==> src/rtl/hamming_pkg.sv <==
// ============================================================================
// hamming_pkg : Hamming(7,4) position map, flit layout, encode/syndrome helpers
// Revision    : 1.0
// ============================================================================
`default_nettype none

package hamming_pkg;

  localparam int CW_W   = 7;
  localparam int HDR_W  = 4;
  localparam int PLD_W  = 4;
  localparam int FLIT_W = CW_W + HDR_W;

  // Codeword index i holds Hamming position i+1; parity sits at powers of two.
  localparam int P1_IDX = 0;
  localparam int P2_IDX = 1;
  localparam int D0_IDX = 2;
  localparam int P4_IDX = 3;
  localparam int D1_IDX = 4;
  localparam int D2_IDX = 5;
  localparam int D3_IDX = 6;

  typedef struct packed {
    logic [CW_W-1:0]  cw;
    logic [HDR_W-1:0] hdr;
  } flit_t;

  function automatic logic [CW_W-1:0] hamming_encode(input logic [PLD_W-1:0] d);
    logic [CW_W-1:0] cw;
    cw         = '0;
    cw[D0_IDX] = d[0];
    cw[D1_IDX] = d[1];
    cw[D2_IDX] = d[2];
    cw[D3_IDX] = d[3];
    cw[P1_IDX] = d[0] ^ d[1] ^ d[3];
    cw[P2_IDX] = d[0] ^ d[2] ^ d[3];
    cw[P4_IDX] = d[1] ^ d[2] ^ d[3];
    return cw;
  endfunction

  // Non-zero result is the 1-based position of a single flipped bit.
  function automatic logic [2:0] hamming_syndrome(input logic [CW_W-1:0] cw);
    logic [2:0] s;
    s[0] = cw[P1_IDX] ^ cw[D0_IDX] ^ cw[D1_IDX] ^ cw[D3_IDX];
    s[1] = cw[P2_IDX] ^ cw[D0_IDX] ^ cw[D2_IDX] ^ cw[D3_IDX];
    s[2] = cw[P4_IDX] ^ cw[D1_IDX] ^ cw[D2_IDX] ^ cw[D3_IDX];
    return s;
  endfunction

endpackage

`default_nettype wire

==> src/rtl/hamming_fifo.sv <==
// ============================================================================
// hamming_fifo : DEPTH-entry valid/ready FIFO, registered ready, last-value hold
// Revision     : 1.0
// ============================================================================
`default_nettype none

module hamming_fifo #(
  parameter int WIDTH = 12,
  parameter int DEPTH = 2
) (
  input  logic             clk,
  input  logic             rst_n,
  input  logic             i_push_valid,
  output logic             o_push_ready,
  input  logic [WIDTH-1:0] i_push_data,
  output logic             o_pop_valid,
  input  logic             i_pop_ready,
  output logic [WIDTH-1:0] o_pop_data
);

  localparam int PTR_W = (DEPTH > 1) ? $clog2(DEPTH) : 1;
  localparam int OCC_W = $clog2(DEPTH + 1);
  localparam logic [PTR_W-1:0] c_ptr_last = PTR_W'(DEPTH - 1);
  localparam logic [OCC_W-1:0] c_depth    = OCC_W'(DEPTH);

  logic [WIDTH-1:0] r_mem [DEPTH];
  logic [PTR_W-1:0] r_wptr;
  logic [PTR_W-1:0] r_rptr;
  logic [OCC_W-1:0] r_occ;
  logic [WIDTH-1:0] r_last;
  logic             w_push;
  logic             w_pop;

  function automatic logic [PTR_W-1:0] f_next(input logic [PTR_W-1:0] p);
    return (p == c_ptr_last) ? '0 : p + PTR_W'(1);
  endfunction

  // Ready depends only on stored occupancy, so a pop never frees a slot the same cycle.
  assign o_push_ready = (r_occ < c_depth);
  assign o_pop_valid  = (r_occ != '0);
  assign o_pop_data   = o_pop_valid ? r_mem[r_rptr] : r_last;
  assign w_push       = i_push_valid & o_push_ready;
  assign w_pop        = o_pop_valid & i_pop_ready;

  always_ff @(posedge clk or negedge rst_n) begin
    if (!rst_n) begin
      for (int i = 0; i < DEPTH; i++) begin
        r_mem[i] <= '0;
      end
      r_wptr <= '0;
      r_rptr <= '0;
      r_occ  <= '0;
      r_last <= '0;
    end else begin
      if (w_push) begin
        r_mem[r_wptr] <= i_push_data;
        r_wptr        <= f_next(r_wptr);
      end
      if (w_pop) begin
        r_rptr <= f_next(r_rptr);
        r_last <= r_mem[r_rptr];
      end
      case ({w_push, w_pop})
        2'b10:   r_occ <= r_occ + OCC_W'(1);
        2'b01:   r_occ <= r_occ - OCC_W'(1);
        default: r_occ <= r_occ;
      endcase
    end
  end

endmodule

`default_nettype wire

==> src/rtl/hamming_ecu_tx.sv <==
// ============================================================================
// hamming_ecu_tx : Hamming(7,4) flit encoder with fault injection and counters
// Revision       : 1.0
// ============================================================================
`default_nettype none

module hamming_ecu_tx #(
  parameter int DEPTH = 2,
  parameter int CNT_W = 16
) (
  input  logic             clk,
  input  logic             rst_n,
  input  logic             in_valid,
  output logic             in_ready,
  input  logic [7:0]       in_data,
  input  logic [2:0]       inj_pos,
  output logic             out_valid,
  input  logic             out_ready,
  output logic [10:0]      out_data,
  output logic [CNT_W-1:0] pkt_count,
  output logic [CNT_W-1:0] inj_count
);

  import hamming_pkg::*;

  logic [CW_W-1:0]  w_cw_clean;
  logic [CW_W-1:0]  w_inj_mask;
  logic             w_inj;
  flit_t            w_flit;
  logic [FLIT_W:0]  w_entry;
  logic [FLIT_W:0]  w_head;
  logic [CNT_W-1:0] r_pkt_count;
  logic [CNT_W-1:0] r_inj_count;

  always_comb begin
    w_cw_clean = hamming_encode(in_data[7:4]);
    w_inj      = (inj_pos != 3'd0);
    w_inj_mask = w_inj ? (CW_W'(1) << (inj_pos - 3'd1)) : '0;
    w_flit.cw  = w_cw_clean ^ w_inj_mask;
    w_flit.hdr = in_data[3:0];
    w_entry    = {w_flit, w_inj};
  end

  hamming_fifo #(
    .WIDTH (FLIT_W + 1),
    .DEPTH (DEPTH)
  ) u_fifo (
    .clk          (clk),
    .rst_n        (rst_n),
    .i_push_valid (in_valid),
    .o_push_ready (in_ready),
    .i_push_data  (w_entry),
    .o_pop_valid  (out_valid),
    .i_pop_ready  (out_ready),
    .o_pop_data   (w_head)
  );

  assign out_data  = w_head[FLIT_W:1];
  assign pkt_count = r_pkt_count;
  assign inj_count = r_inj_count;

  // Counters track delivered flits, so they step on the output handshake only.
  always_ff @(posedge clk or negedge rst_n) begin
    if (!rst_n) begin
      r_pkt_count <= '0;
      r_inj_count <= '0;
    end else if (out_valid && out_ready) begin
      r_pkt_count <= r_pkt_count + CNT_W'(1);
      if (w_head[0]) begin
        r_inj_count <= r_inj_count + CNT_W'(1);
      end
    end
  end

endmodule

`default_nettype wire

==> config.mk <==
export PLATFORM = ihp-sg13g2
export DESIGN_NAME = hamming_ecu_tx
export DESIGN_NICKNAME = d
export VERILOG_FILES = /design/src/rtl/hamming_pkg.sv /design/src/rtl/hamming_fifo.sv /design/src/rtl/hamming_ecu_tx.sv
export SDC_FILE = /design/constraint.sdc
export NUM_CORES = 1
export LEC_CHECK = 0
export BUFFER_PORTS_ARGS = -buffer_cell sg13g2_buf_2
export CORE_ASPECT_RATIO = 2
export CORE_MARGIN = 24
export CORE_UTILIZATION = 60
export DETAILED_ROUTE_END_ITERATION = 12
export GPL_TIMING_DRIVEN = 0
export HOLD_SLACK_MARGIN = 0.12
export PLACE_DENSITY_LB_ADDON = 0.15
export SETUP_SLACK_MARGIN = 0.5
export SLEW_MARGIN = 10
export SYNTH_ARGS = -nofsm -noshare
export SYNTH_HDL_FRONTEND = slang
export SYNTH_SLANG_ARGS = --single-unit
==> constraint.sdc <==
create_clock -name clk -period 1.7 [get_ports clk]
set_input_delay 0.085 -clock clk [delete_from_list [all_inputs] [get_ports clk]]
set_output_delay 0.085 -clock clk [all_outputs]
set_load 0.005 [all_outputs]
==> results of run 1 <==
cells in the final DEF, fill, tap and decap left out, drive strengths merged:
master	count
and2	4
and3	1
mux2	48
dlygate4sd3	18
nand4	8
a21oi	7
nor3	10
nor2	7
nor2b	3
nor4	2
nand3	14
o21ai	9
xor2	12
or2	1
dlygate4sd2	1
dfrbpq	71
and4	4
buf	122
nand2	16
inv	15
xnor2	34
nand2b	1
nand3b	1
logic make-up (layout without fill, tap and decap cells):
family | count (synthesis) | after routing | share of synthesized area
AND/OR/NAND/NOR | 72 | 72 | 0.1126
flip-flops | 71 | 71 | 0.5848
multiplexers | 48 | 48 | 0.1464
XOR/XNOR | 46 | 46 | 0.1123
AO/OA/AOI/OAI | 16 | 16 | 0.02441
buffers and inverters | 16 | 156 | 0.01952
cell type report:
| type | count | area, um2 | area share |
|---|---|---|---|
| multi-input combinational | 182 | 2375 | 0.3084 |
| inverter | 6 | 32.66 | 0.004240 |
| sequential | 71 | 3484 | 0.4523 |
| clock inverter | 9 | 48.99 | 0.006360 |
| buffer | 10 | 163.3 | 0.02120 |
| timing repair buffer | 114 | 1207 | 0.1567 |
| clock buffer | 17 | 391.9 | 0.05088 |
power by group through the flow:
stage / clock network (mW) / registers (mW) / logic (mW)
floorplan: 0 / 3.28 / 0.998
global placement: 0 / 3.32 / 1.50
detailed placement: 0 / 3.34 / 1.57
CTS: 1.19 / 3.32 / 1.89
global route: 1.27 / 3.38 / 2.07
finish: 1.17 / 3.33 / 1.90
worst reg2reg max path: cells and delay by family (launching register included):
kind                   cells  stage delay (ns)
buffers and inverters      1             0.12
XOR/XNOR                   1             0.13
AND/OR/NAND/NOR            3             0.55
flip-flops                 1             0.23
routing by layer:
metal	up-vias	global-route usage	routed length (um)
Metal5	-	0	0
Metal4	0	0.0008302	129
Metal3	25	0.09733	4131
Metal2	1109	0.2084	6964
Metal1	1269	-	-
through the flow:
step                      std cells  hold WS [ns]  setup slack [ns]  total power, mW  utilization
after detailed placement        345        0.2678            0.3739            4.912       0.6927
after global placement          328        0.2686            0.4613            4.821       0.6798
after floorplan                 269        0.1588            0.6241            4.275            -
final                           409        0.2824            0.5183            6.395       0.8076
after global routing            409        0.2912            0.4268            6.717       0.8076
after CTS                       402        0.2812            0.4932            6.400       0.7983
path summary, 6_finish.rpt:
kind	slack [ns]	start	depth (start not counted)	end
worst max register to register	0.55	inj_count[3]	5	inj_count[15]
worst max-delay path	0.52	u_fifo.r_occ[1]	6	out_data[2]
min in group asynchronous	0.44	rst_n	3	u_fifo.r_mem[8]
worst min register to register	0.28	inj_count[15]	1	inj_count[15]
worst min-delay path	0.28	inj_count[15]	1	inj_count[15]
max in group asynchronous	0.61	rst_n	5	u_fifo.r_mem[13]
registers in the layout, summed over array words and instances, names as in the netlist:
name	flops
inj_count	16
u_fifo.r_mem	24
u_fifo.r_rptr	1
u_fifo.r_occ	2
pkt_count	16
u_fifo.r_wptr	1
u_fifo.r_last	11
what timing repair did:
action,in CTS,in global routing
hold endpoints to repair,31,0
hold buffers,19,0
resized for setup,24,9
setup endpoints to repair,33,34
setup buffers,12,7
pin swaps,2,5
==> impl_metrics.env, run 1 <==
export IMPL_syn_num_nets=284
export IMPL_drc=0
export IMPL_clock_sinks=71
export IMPL_viasPerCell=5.875
export IMPL_ctsHtreeMaxLevel=4
export IMPL_die_h_um=188.8
export IMPL_cp_cell_sequence="or2_1 -> buf_8 -> buf_16 -> buf_16 -> mux2_1 -> buf_2"
export IMPL_die_area_mm2=0.02235
export IMPL_final_area_mm2=0.007702
export IMPL_grt_max_degree=17
export IMPL_yosysWarningCount=1
export IMPL_cp_num_buf_inv=4
export IMPL_p_switching_mw=1.418
export IMPL_grt_overflow=0
export IMPL_finalSetupViolations=0
export IMPL_synth_most_common_cell="dfrbpq_1"
export IMPL_synth_cells=269
export IMPL_finalCritPeriodShare=0.6951
export IMPL_total_leakage_power_nw=174.8
export IMPL_min_period_ns=1.182
export IMPL_cpMostUsedCell="buf_16"
export IMPL_drt_iter0_markers=154
export IMPL_clkPwrFrac=0.183
export IMPL_antenna_found_initial=0
export IMPL_rsz0062_at_grt="yes"
export IMPL_synth_seq_area_share=0.5848
export IMPL_place_area_mm2=0.006606
export IMPL_finalHoldViolations=0
export IMPL_tns_ns=0
export IMPL_globalplace_congestion=0.5095
export IMPL_end_kind="output pin"
export IMPL_p_per_area_mw_per_mm2=830.2
export IMPL_layout_drive_gt1_share=0.2494
export IMPL_clock_skew_final_ns=0.006133
export IMPL_drt_wl_total_mm=11.23
export IMPL_comb_power_share=0.297
export IMPL_synth_area_per_cell_um2=22.11
export IMPL_diodes=0
export IMPL_hold_class="reg -> reg"
export IMPL_die_x_um=118.4
export IMPL_worstPathMaxFanout=8
export IMPL_cts_buffers=17
export IMPL_core_area_mm2=0.009536
export IMPL_drv_fanout=1
export IMPL_start_kind="flip-flop"
export IMPL_required_ns=1.62
export IMPL_synth_top_area_frac=0.5848
export IMPL_tightest_slew_ns=0.2445
export IMPL_syn_cell_area_mm2=0.005948
export IMPL_place_hpwl_mm=8.122
export IMPL_clock_fmax_mhz=846.3
export IMPL_yosys_area_top_type="dfrbpq_1"
export IMPL_syn_to_final_growth_pct=29.50
export IMPL_antenna_left=0
export IMPL_finalNetCount=417
export IMPL_clockRootBuffer="buf_4"
export IMPL_rows=36
export IMPL_max_cap_violations=0
export IMPL_clock_path_buffers=2
export IMPL_criticalPathCategory="reg -> out"
export IMPL_clkLatencyLatePin_ns=0.33
export IMPL_slew_violations=0
export IMPL_grt_pass1_vias=2504
export IMPL_path_clk_slew_ns=0.03
export IMPL_swShare=0.2217
export IMPL_synth_area_leaders="dfrbpq_1, mux2_1, xnor2_1, xor2_1, nand3_1"
export IMPL_violations="max-fanout violations"
export IMPL_start_util=0.6237
export IMPL_p_int_mw=4.977
export IMPL_cp_slowest_stage_delay_ns=0.19
export IMPL_top_level_ports=60
export IMPL_yosys_register_bits=71
export IMPL_path_delay_family="buffers and inverters"
export IMPL_cts_tree="built"
export IMPL_ys_flop_type="dfrbpq_1"
export IMPL_synthTopCellsByCount="dfrbpq_1, mux2_1, xnor2_1"
export IMPL_num_vias=2403
export IMPL_gr_usage_all_layers=0.07346
export IMPL_tapCellCount=0
export IMPL_crit_slowest_cell="dfrbpq_2"
export IMPL_drtPass1Iterations=4
export IMPL_portBuffers=59
export IMPL_wl_per_cell_um=27.44
export IMPL_n_fill_cell=371
export IMPL_seq_power_share=0.520
export IMPL_arrival_ns=1.10
export IMPL_peakVddDrop_v=0.006001
export IMPL_outcome="finished with violations"
export IMPL_grt_pass1_wl_mm=17.54
export IMPL_relSlewSlack=0.9025
export IMPL_ys_types=24
Note: power is estimated with default switching activity, not from simulation.
==> run 2: changes to the inputs <==
- CORE_UTILIZATION: 60 -> 56
- clock period: 1.7 -> 1.1 ns (I/O delays scaled with it)
==> impl_metrics.env, run 2 (synthesized netlist as in run 1, its figures left out) <==
export IMPL_syn_to_final_growth_pct=65.95
export IMPL_total_leakage_power_nw=172.3
export IMPL_grt_pass1_wl_mm=22.59
export IMPL_diodes=0
export IMPL_final_area_mm2=0.009870
export IMPL_die_area_mm2=0.02342
export IMPL_multiInputGateArea_mm2=0.002513
export IMPL_instances_no_fill=481
export IMPL_n_fill_cell=97
export IMPL_drt_wl_total_mm=21.57
export IMPL_rows=37
export IMPL_path_clk_slew_ns=0.03
export IMPL_critPathLaunch="u_fifo.r_occ[1]"
export IMPL_drc=0
export IMPL_clock_skew_final_ns=0.007485
export IMPL_regArea_mm2=0.003540
export IMPL_grt_max_degree=17
export IMPL_min_to="u_fifo.r_mem[12]"
export IMPL_outcome="finished with violations"
export IMPL_start_util=0.5867
export IMPL_rsz0062_at_grt="yes"
export IMPL_p_per_area_mw_per_mm2=1410
export IMPL_min_from="inj_pos[2]"
export IMPL_antenna_left=0
export IMPL_portBuffers=59
export IMPL_dpl_cell_count=347
export IMPL_violations="max-fanout violations, negative setup slack"
export IMPL_peakVddDrop_v=0.01877
export IMPL_cp_slowest_stage_delay_ns=0.22
export IMPL_crit_slowest_cell="dfrbpq_2"
export IMPL_layout_common_cells="buf_1, buf_2, mux2_1"
export IMPL_setup_ws_ns=-0.2988
export IMPL_place_hpwl_mm=8.257
export IMPL_relSlewSlack=0.8943
export IMPL_clkLatencyLatePin_ns=0.30
export IMPL_r2r_cells=9
export IMPL_globalplace_congestion=0.5193
export IMPL_viasPerCell=7.218
export IMPL_antenna_found_initial=0
export IMPL_tightest_slew_ns=0.2649
export IMPL_place_area_mm2=0.006750
export IMPL_tapCellCount=0
export IMPL_clock_sinks=71
export IMPL_grt_overflow=0
export IMPL_regToRegStartpoint="u_fifo.r_occ[1]"
export IMPL_drt_iter0_markers=476
export IMPL_rrSetupSlack_ns=-0.30
export IMPL_cpMostUsedCell="buf_8"
export IMPL_finalNetCount=483
export IMPL_criticalPathCategory="reg -> reg"
export IMPL_clockRootBuffer="buf_8"
export IMPL_arrival_ns=1.52
export IMPL_drv_fanout=1
export IMPL_hold_depth=3
export IMPL_gr_usage_all_layers=0.09261
export IMPL_hold_class="in -> reg"
export IMPL_cts_tree="built"
export IMPL_clock_fmax_mhz=714.9
export IMPL_start_kind="flip-flop"
export IMPL_finalHoldViolations=0
export IMPL_largest_register_ffs=24
export IMPL_finalCritPeriodShare=1.272
export IMPL_num_vias=3472
export IMPL_min_period_ns=1.399
export IMPL_die_h_um=193.7
export IMPL_slew_violations=0
export IMPL_cp_cell_sequence="or2_1 -> buf_8 -> buf_8 -> buf_8 -> nand4_1 -> buf_4 -> buf_8 -> nor3_2 -> xnor2_1"
export IMPL_core_area_mm2=0.01014
export IMPL_cts_hold_buf=7
export IMPL_worstPathMaxFanout=4
export IMPL_cts_buffers=17
export IMPL_clock_path_buffers=2
export IMPL_end_kind="flip-flop"
export IMPL_layout_commonest_cell="buf_1"
export IMPL_grt_pass1_vias=2895
export IMPL_top_level_ports=60
export IMPL_layout_drive_gt1_share=0.4345
export IMPL_drtPass1Iterations=4
export IMPL_regMostFlops="u_fifo.r_mem"
export IMPL_timing_rr_end="inj_count[12]"
export IMPL_finalSetupViolations=80
export IMPL_max_cap_violations=0
export IMPL_ctsHtreeMaxLevel=4
export IMPL_die_x_um=120.9
export IMPL_wl_per_cell_um=44.85
export IMPL_required_ns=1.22
[run 2: changes by cell type in the layout (fill, tap and decap cells not counted), moves of 10 or more]
cell	delta
buf_2	-12
dfrbpq_1	-31
nand2_2	+10
buf_8	+26
buf_16	+30
buf_1	+39
dfrbpq_2	+31
dlygate4sd3_1	-11
nand2_1	-10
[run 2: what timing repair did]
action	in CTS	in global routing
endpoints found under the hold margin	23	6
setup buffers	56	39
gates resized for setup	138	43
pin swaps	29	23
setup endpoints to repair	131	156
[run 2: layer usage]
metal,share of wire,up-vias,wire length [um],track usage
Metal1,-,1404,-,-
Metal2,0.54,1752,11610,0.2723
Metal3,0.32,314,6953,0.1131
Metal4,0.14,2,2999,0.004438
Metal5,0.00070,-,15,0
[run 2: how the worst max path moves through the flow]
| stage | end | slack, ns | depth (start not counted) |
|---|---|---|---|
| floorplan | pkt_count[10] | 0.10 | 4 |
| global placement | inj_count[4] | -0.06 | 1 |
| detailed placement | u_fifo.r_mem[23] | -0.13 | 7 |
| CTS | out_data[9] | -0.02 | 6 |
| global route | inj_count[12] | -0.37 | 9 |
| finish | inj_count[12] | -0.30 | 9 |
[run 2: stage by stage]
stage	hold WS [ns]	total power, mW	util	worst slack (ns)	setup TNS, ns
CTS	0.02500	12.48	0.9060	-0.02353	-0.1560
global route	0.04997	14.30	0.9737	-0.3678	-11.62
floorplan	0.1288	6.819	-	0.1012	0
global placement	0.2536	7.666	0.6522	-0.06270	-3.478
finish	0.06861	13.91	0.9737	-0.2988	-8.408
detailed placement	0.2584	7.811	0.6658	-0.1338	-1.680
[run 2: power by group]
group | internal (mW) | total [mW] | switching [mW]
combinational | 3.26 | 5.24 | 1.99
sequential | 4.80 | 5.35 | 0.551
clock | 2.26 | 3.32 | 1.06
[run 2: area by class of cell]
type | count | area share
repair buffers | 180 | 0.2658
plain buffers | 10 | 0.03180
multi-input cells | 182 | 0.2546
flip-flops and latches | 71 | 0.3586
clock inverters | 9 | 0.004963
clock buffers | 23 | 0.08033
inverters | 6 | 0.003860
[run 2: critical path, delay by kind of cell (launching register included)]
family / cells / cell delay, ns
flip-flops: 1 / 0.22
XOR/XNOR: 1 / 0.21
AND/OR/NAND/NOR: 3 / 0.37
buffers and inverters: 5 / 0.44
==> run 3: changes to the inputs <==
- CELL_PAD_IN_SITES_DETAIL_PLACEMENT: not set -> 2
- CELL_PAD_IN_SITES_GLOBAL_PLACEMENT: not set -> 2
- CORE_UTILIZATION: 56 -> 40
- CTS_CLUSTER_SIZE: not set -> 4
- TNS_END_PERCENT: not set -> 20
==> impl_metrics.env, run 3 (synthesized netlist as in run 1, its figures left out) <==
export IMPL_outcome="finished with violations"
export IMPL_violations="max-fanout violations, negative setup slack"
export IMPL_end_kind="flip-flop"
export IMPL_clkLatencyLatePin_ns=0.30
export IMPL_total_leakage_power_nw=402.9
export IMPL_layout_drive_gt1_share=0.4467
export IMPL_crit_cells=7
export IMPL_path_clk_slew_ns=0.03
export IMPL_power_mw=13.31
export IMPL_drv_fanout=1
export IMPL_clock_path_buffers=2
export IMPL_crit_slowest_cell="dfrbpq_2"
export IMPL_die_x_um=134.2
export IMPL_cts_buffers=17
export IMPL_layout_commonest_cell="buf_2"
export IMPL_peakVddDrop_v=0.01697
export IMPL_drt_iter0_markers=207
export IMPL_finalSetupViolations=23
export IMPL_ctsHtreeMaxLevel=4
export IMPL_cts_tree="built"
export IMPL_grt_overflow=0
export IMPL_antenna_left=0
export IMPL_tightest_slew_ns=0.2759
export IMPL_top_level_ports=60
export IMPL_r2r_cells=7
export IMPL_finalCritPeriodShare=1.108
export IMPL_slew_violations=0
export IMPL_min_period_ns=1.219
export IMPL_num_vias=2877
export IMPL_largest_register_ffs=24
export IMPL_diodes=0
export IMPL_cp_cell_sequence="buf_1 -> buf_2 -> mux2_2 -> and4_1 -> buf_8 -> nand4_1 -> xnor2_1"
export IMPL_finalNetCount=452
export IMPL_hold_class="in -> reg"
export IMPL_required_ns=1.25
export IMPL_die_h_um=220.4
export IMPL_p_per_area_mw_per_mm2=1403
export IMPL_grt_pass1_wl_mm=24.44
export IMPL_regToRegStartpoint="u_fifo.r_rptr"
export IMPL_start_util=0.4162
export IMPL_clockRootBuffer="buf_8"
export IMPL_drc=0
export IMPL_arrival_ns=1.37
export IMPL_grt_max_degree=17
export IMPL_rsz0062_at_grt="yes"
export IMPL_tapCellCount=0
export IMPL_relSlewSlack=0.8900
export IMPL_criticalPathCategory="reg -> reg"
export IMPL_cp_slowest_stage_delay_ns=0.20
export IMPL_wl_per_cell_um=42.30
export IMPL_clock_skew_final_ns=0.009640
export IMPL_place_hpwl_mm=9.620
export IMPL_layout_common_cells="buf_2, mux2_1, buf_1"
export IMPL_finalHoldViolations=0
export IMPL_viasPerCell=6.393
export IMPL_core_area_mm2=0.01429
export IMPL_globalplace_congestion=0.5161
export IMPL_grt_pass1_vias=2922
export IMPL_gr_usage_all_layers=0.07925
export IMPL_path_delay_family="simple AND/OR/NAND/NOR gates"
export IMPL_worstPathMaxFanout=6
export IMPL_clock_fmax_mhz=820.2
export IMPL_syn_to_final_growth_pct=59.46
export IMPL_drt_wl_total_mm=19.03
export IMPL_max_cap_violations=0
export IMPL_start_kind="flip-flop"
export IMPL_drtPass1Iterations=4
export IMPL_regMostFlops="u_fifo.r_mem"
export IMPL_cts_hold_buf=14
export IMPL_dpl_cell_count=345
export IMPL_antenna_found_initial=0
export IMPL_critPathLaunch="u_fifo.r_rptr"
export IMPL_timing_rr_end="inj_count[5]"
export IMPL_setup_ws_ns=-0.1193
export IMPL_rrSetupSlack_ns=-0.12
export IMPL_cp_num_buf_inv=3
export IMPL_portBuffers=59
export IMPL_clock_sinks=71
export IMPL_rows=44
export IMPL_instances_no_fill=450
export IMPL_crit_end="inj_count[5]"
export IMPL_die_area_mm2=0.02959
run 3: through the flow:
stage               setup WS (ns)  hold slack (ns)  utilization  TNS, ns  instance area [um2]
floorplan                 0.09985           0.1288            -        0                 5998
global placement          -0.1070           0.2550       0.4572   -7.432                 6534
detailed placement        -0.2660           0.2551       0.4658   -4.815                 6657
CTS                      -0.05841           0.1154       0.6324  -0.3625                 9038
global route              -0.1517           0.1183       0.6637   -2.818                 9484
finish                    -0.1193           0.1282       0.6637   -1.027                 9484
run 3: report_power, final:
part,total (mW),switching [mW],internal (mW)
Sequential,5.27,0.469,4.80
Combinational,4.80,1.87,2.93
Clock,3.25,0.986,2.26
run 3: cell type report:
class	count	area (um2)
Fill cell	707	4806
Sequential cell	71	3542
Clock inverter	9	48.99
Buffer	10	313.9
Multi-Input combinational cell	182	2513
Timing Repair Buffer	149	2239
Clock buffer	23	792.9
Inverter	6	34.47
run 3: worst min path at each step:
stage / startpoint / to / depth (start not counted)
5_1_grt: in_data[6] / u_fifo.r_mem[10] / 3
6_report: in_data[6] / u_fifo.r_mem[22] / 3
3_5_place_dp: in_data[3] / u_fifo.r_mem[16] / 2
3_3_place_gp: in_data[2] / u_fifo.r_mem[15] / 2
2_1_floorplan: out_ready / u_fifo.r_occ[1] / 1
4_1_cts: in_data[6] / u_fifo.r_mem[10] / 3
run 3: tightest hold or removal path, delay by kind of cell:
family,cells,cell delay (ns)
mux,1,0.13
xor+xnor,1,0.12
buf+inv,1,0.09
run 3: metal layers:
| metal | wire, um | GRT usage |
|---|---|---|
| Metal2 | 12080 | 0.2336 |
| Metal5 | 0 | 0 |
| Metal3 | 6481 | 0.09584 |
| Metal4 | 468 | 0.003418 |
run 3: timing repair:
| item | in CTS | in global routing |
|---|---|---|
| endpoints found under the hold margin | 23 | 1 |
| setup endpoints to repair | 139 | 137 |
| setup buffers | 33 | 26 |
| resized for setup | 136 | 34 |
| pin swaps | 34 | 32 |
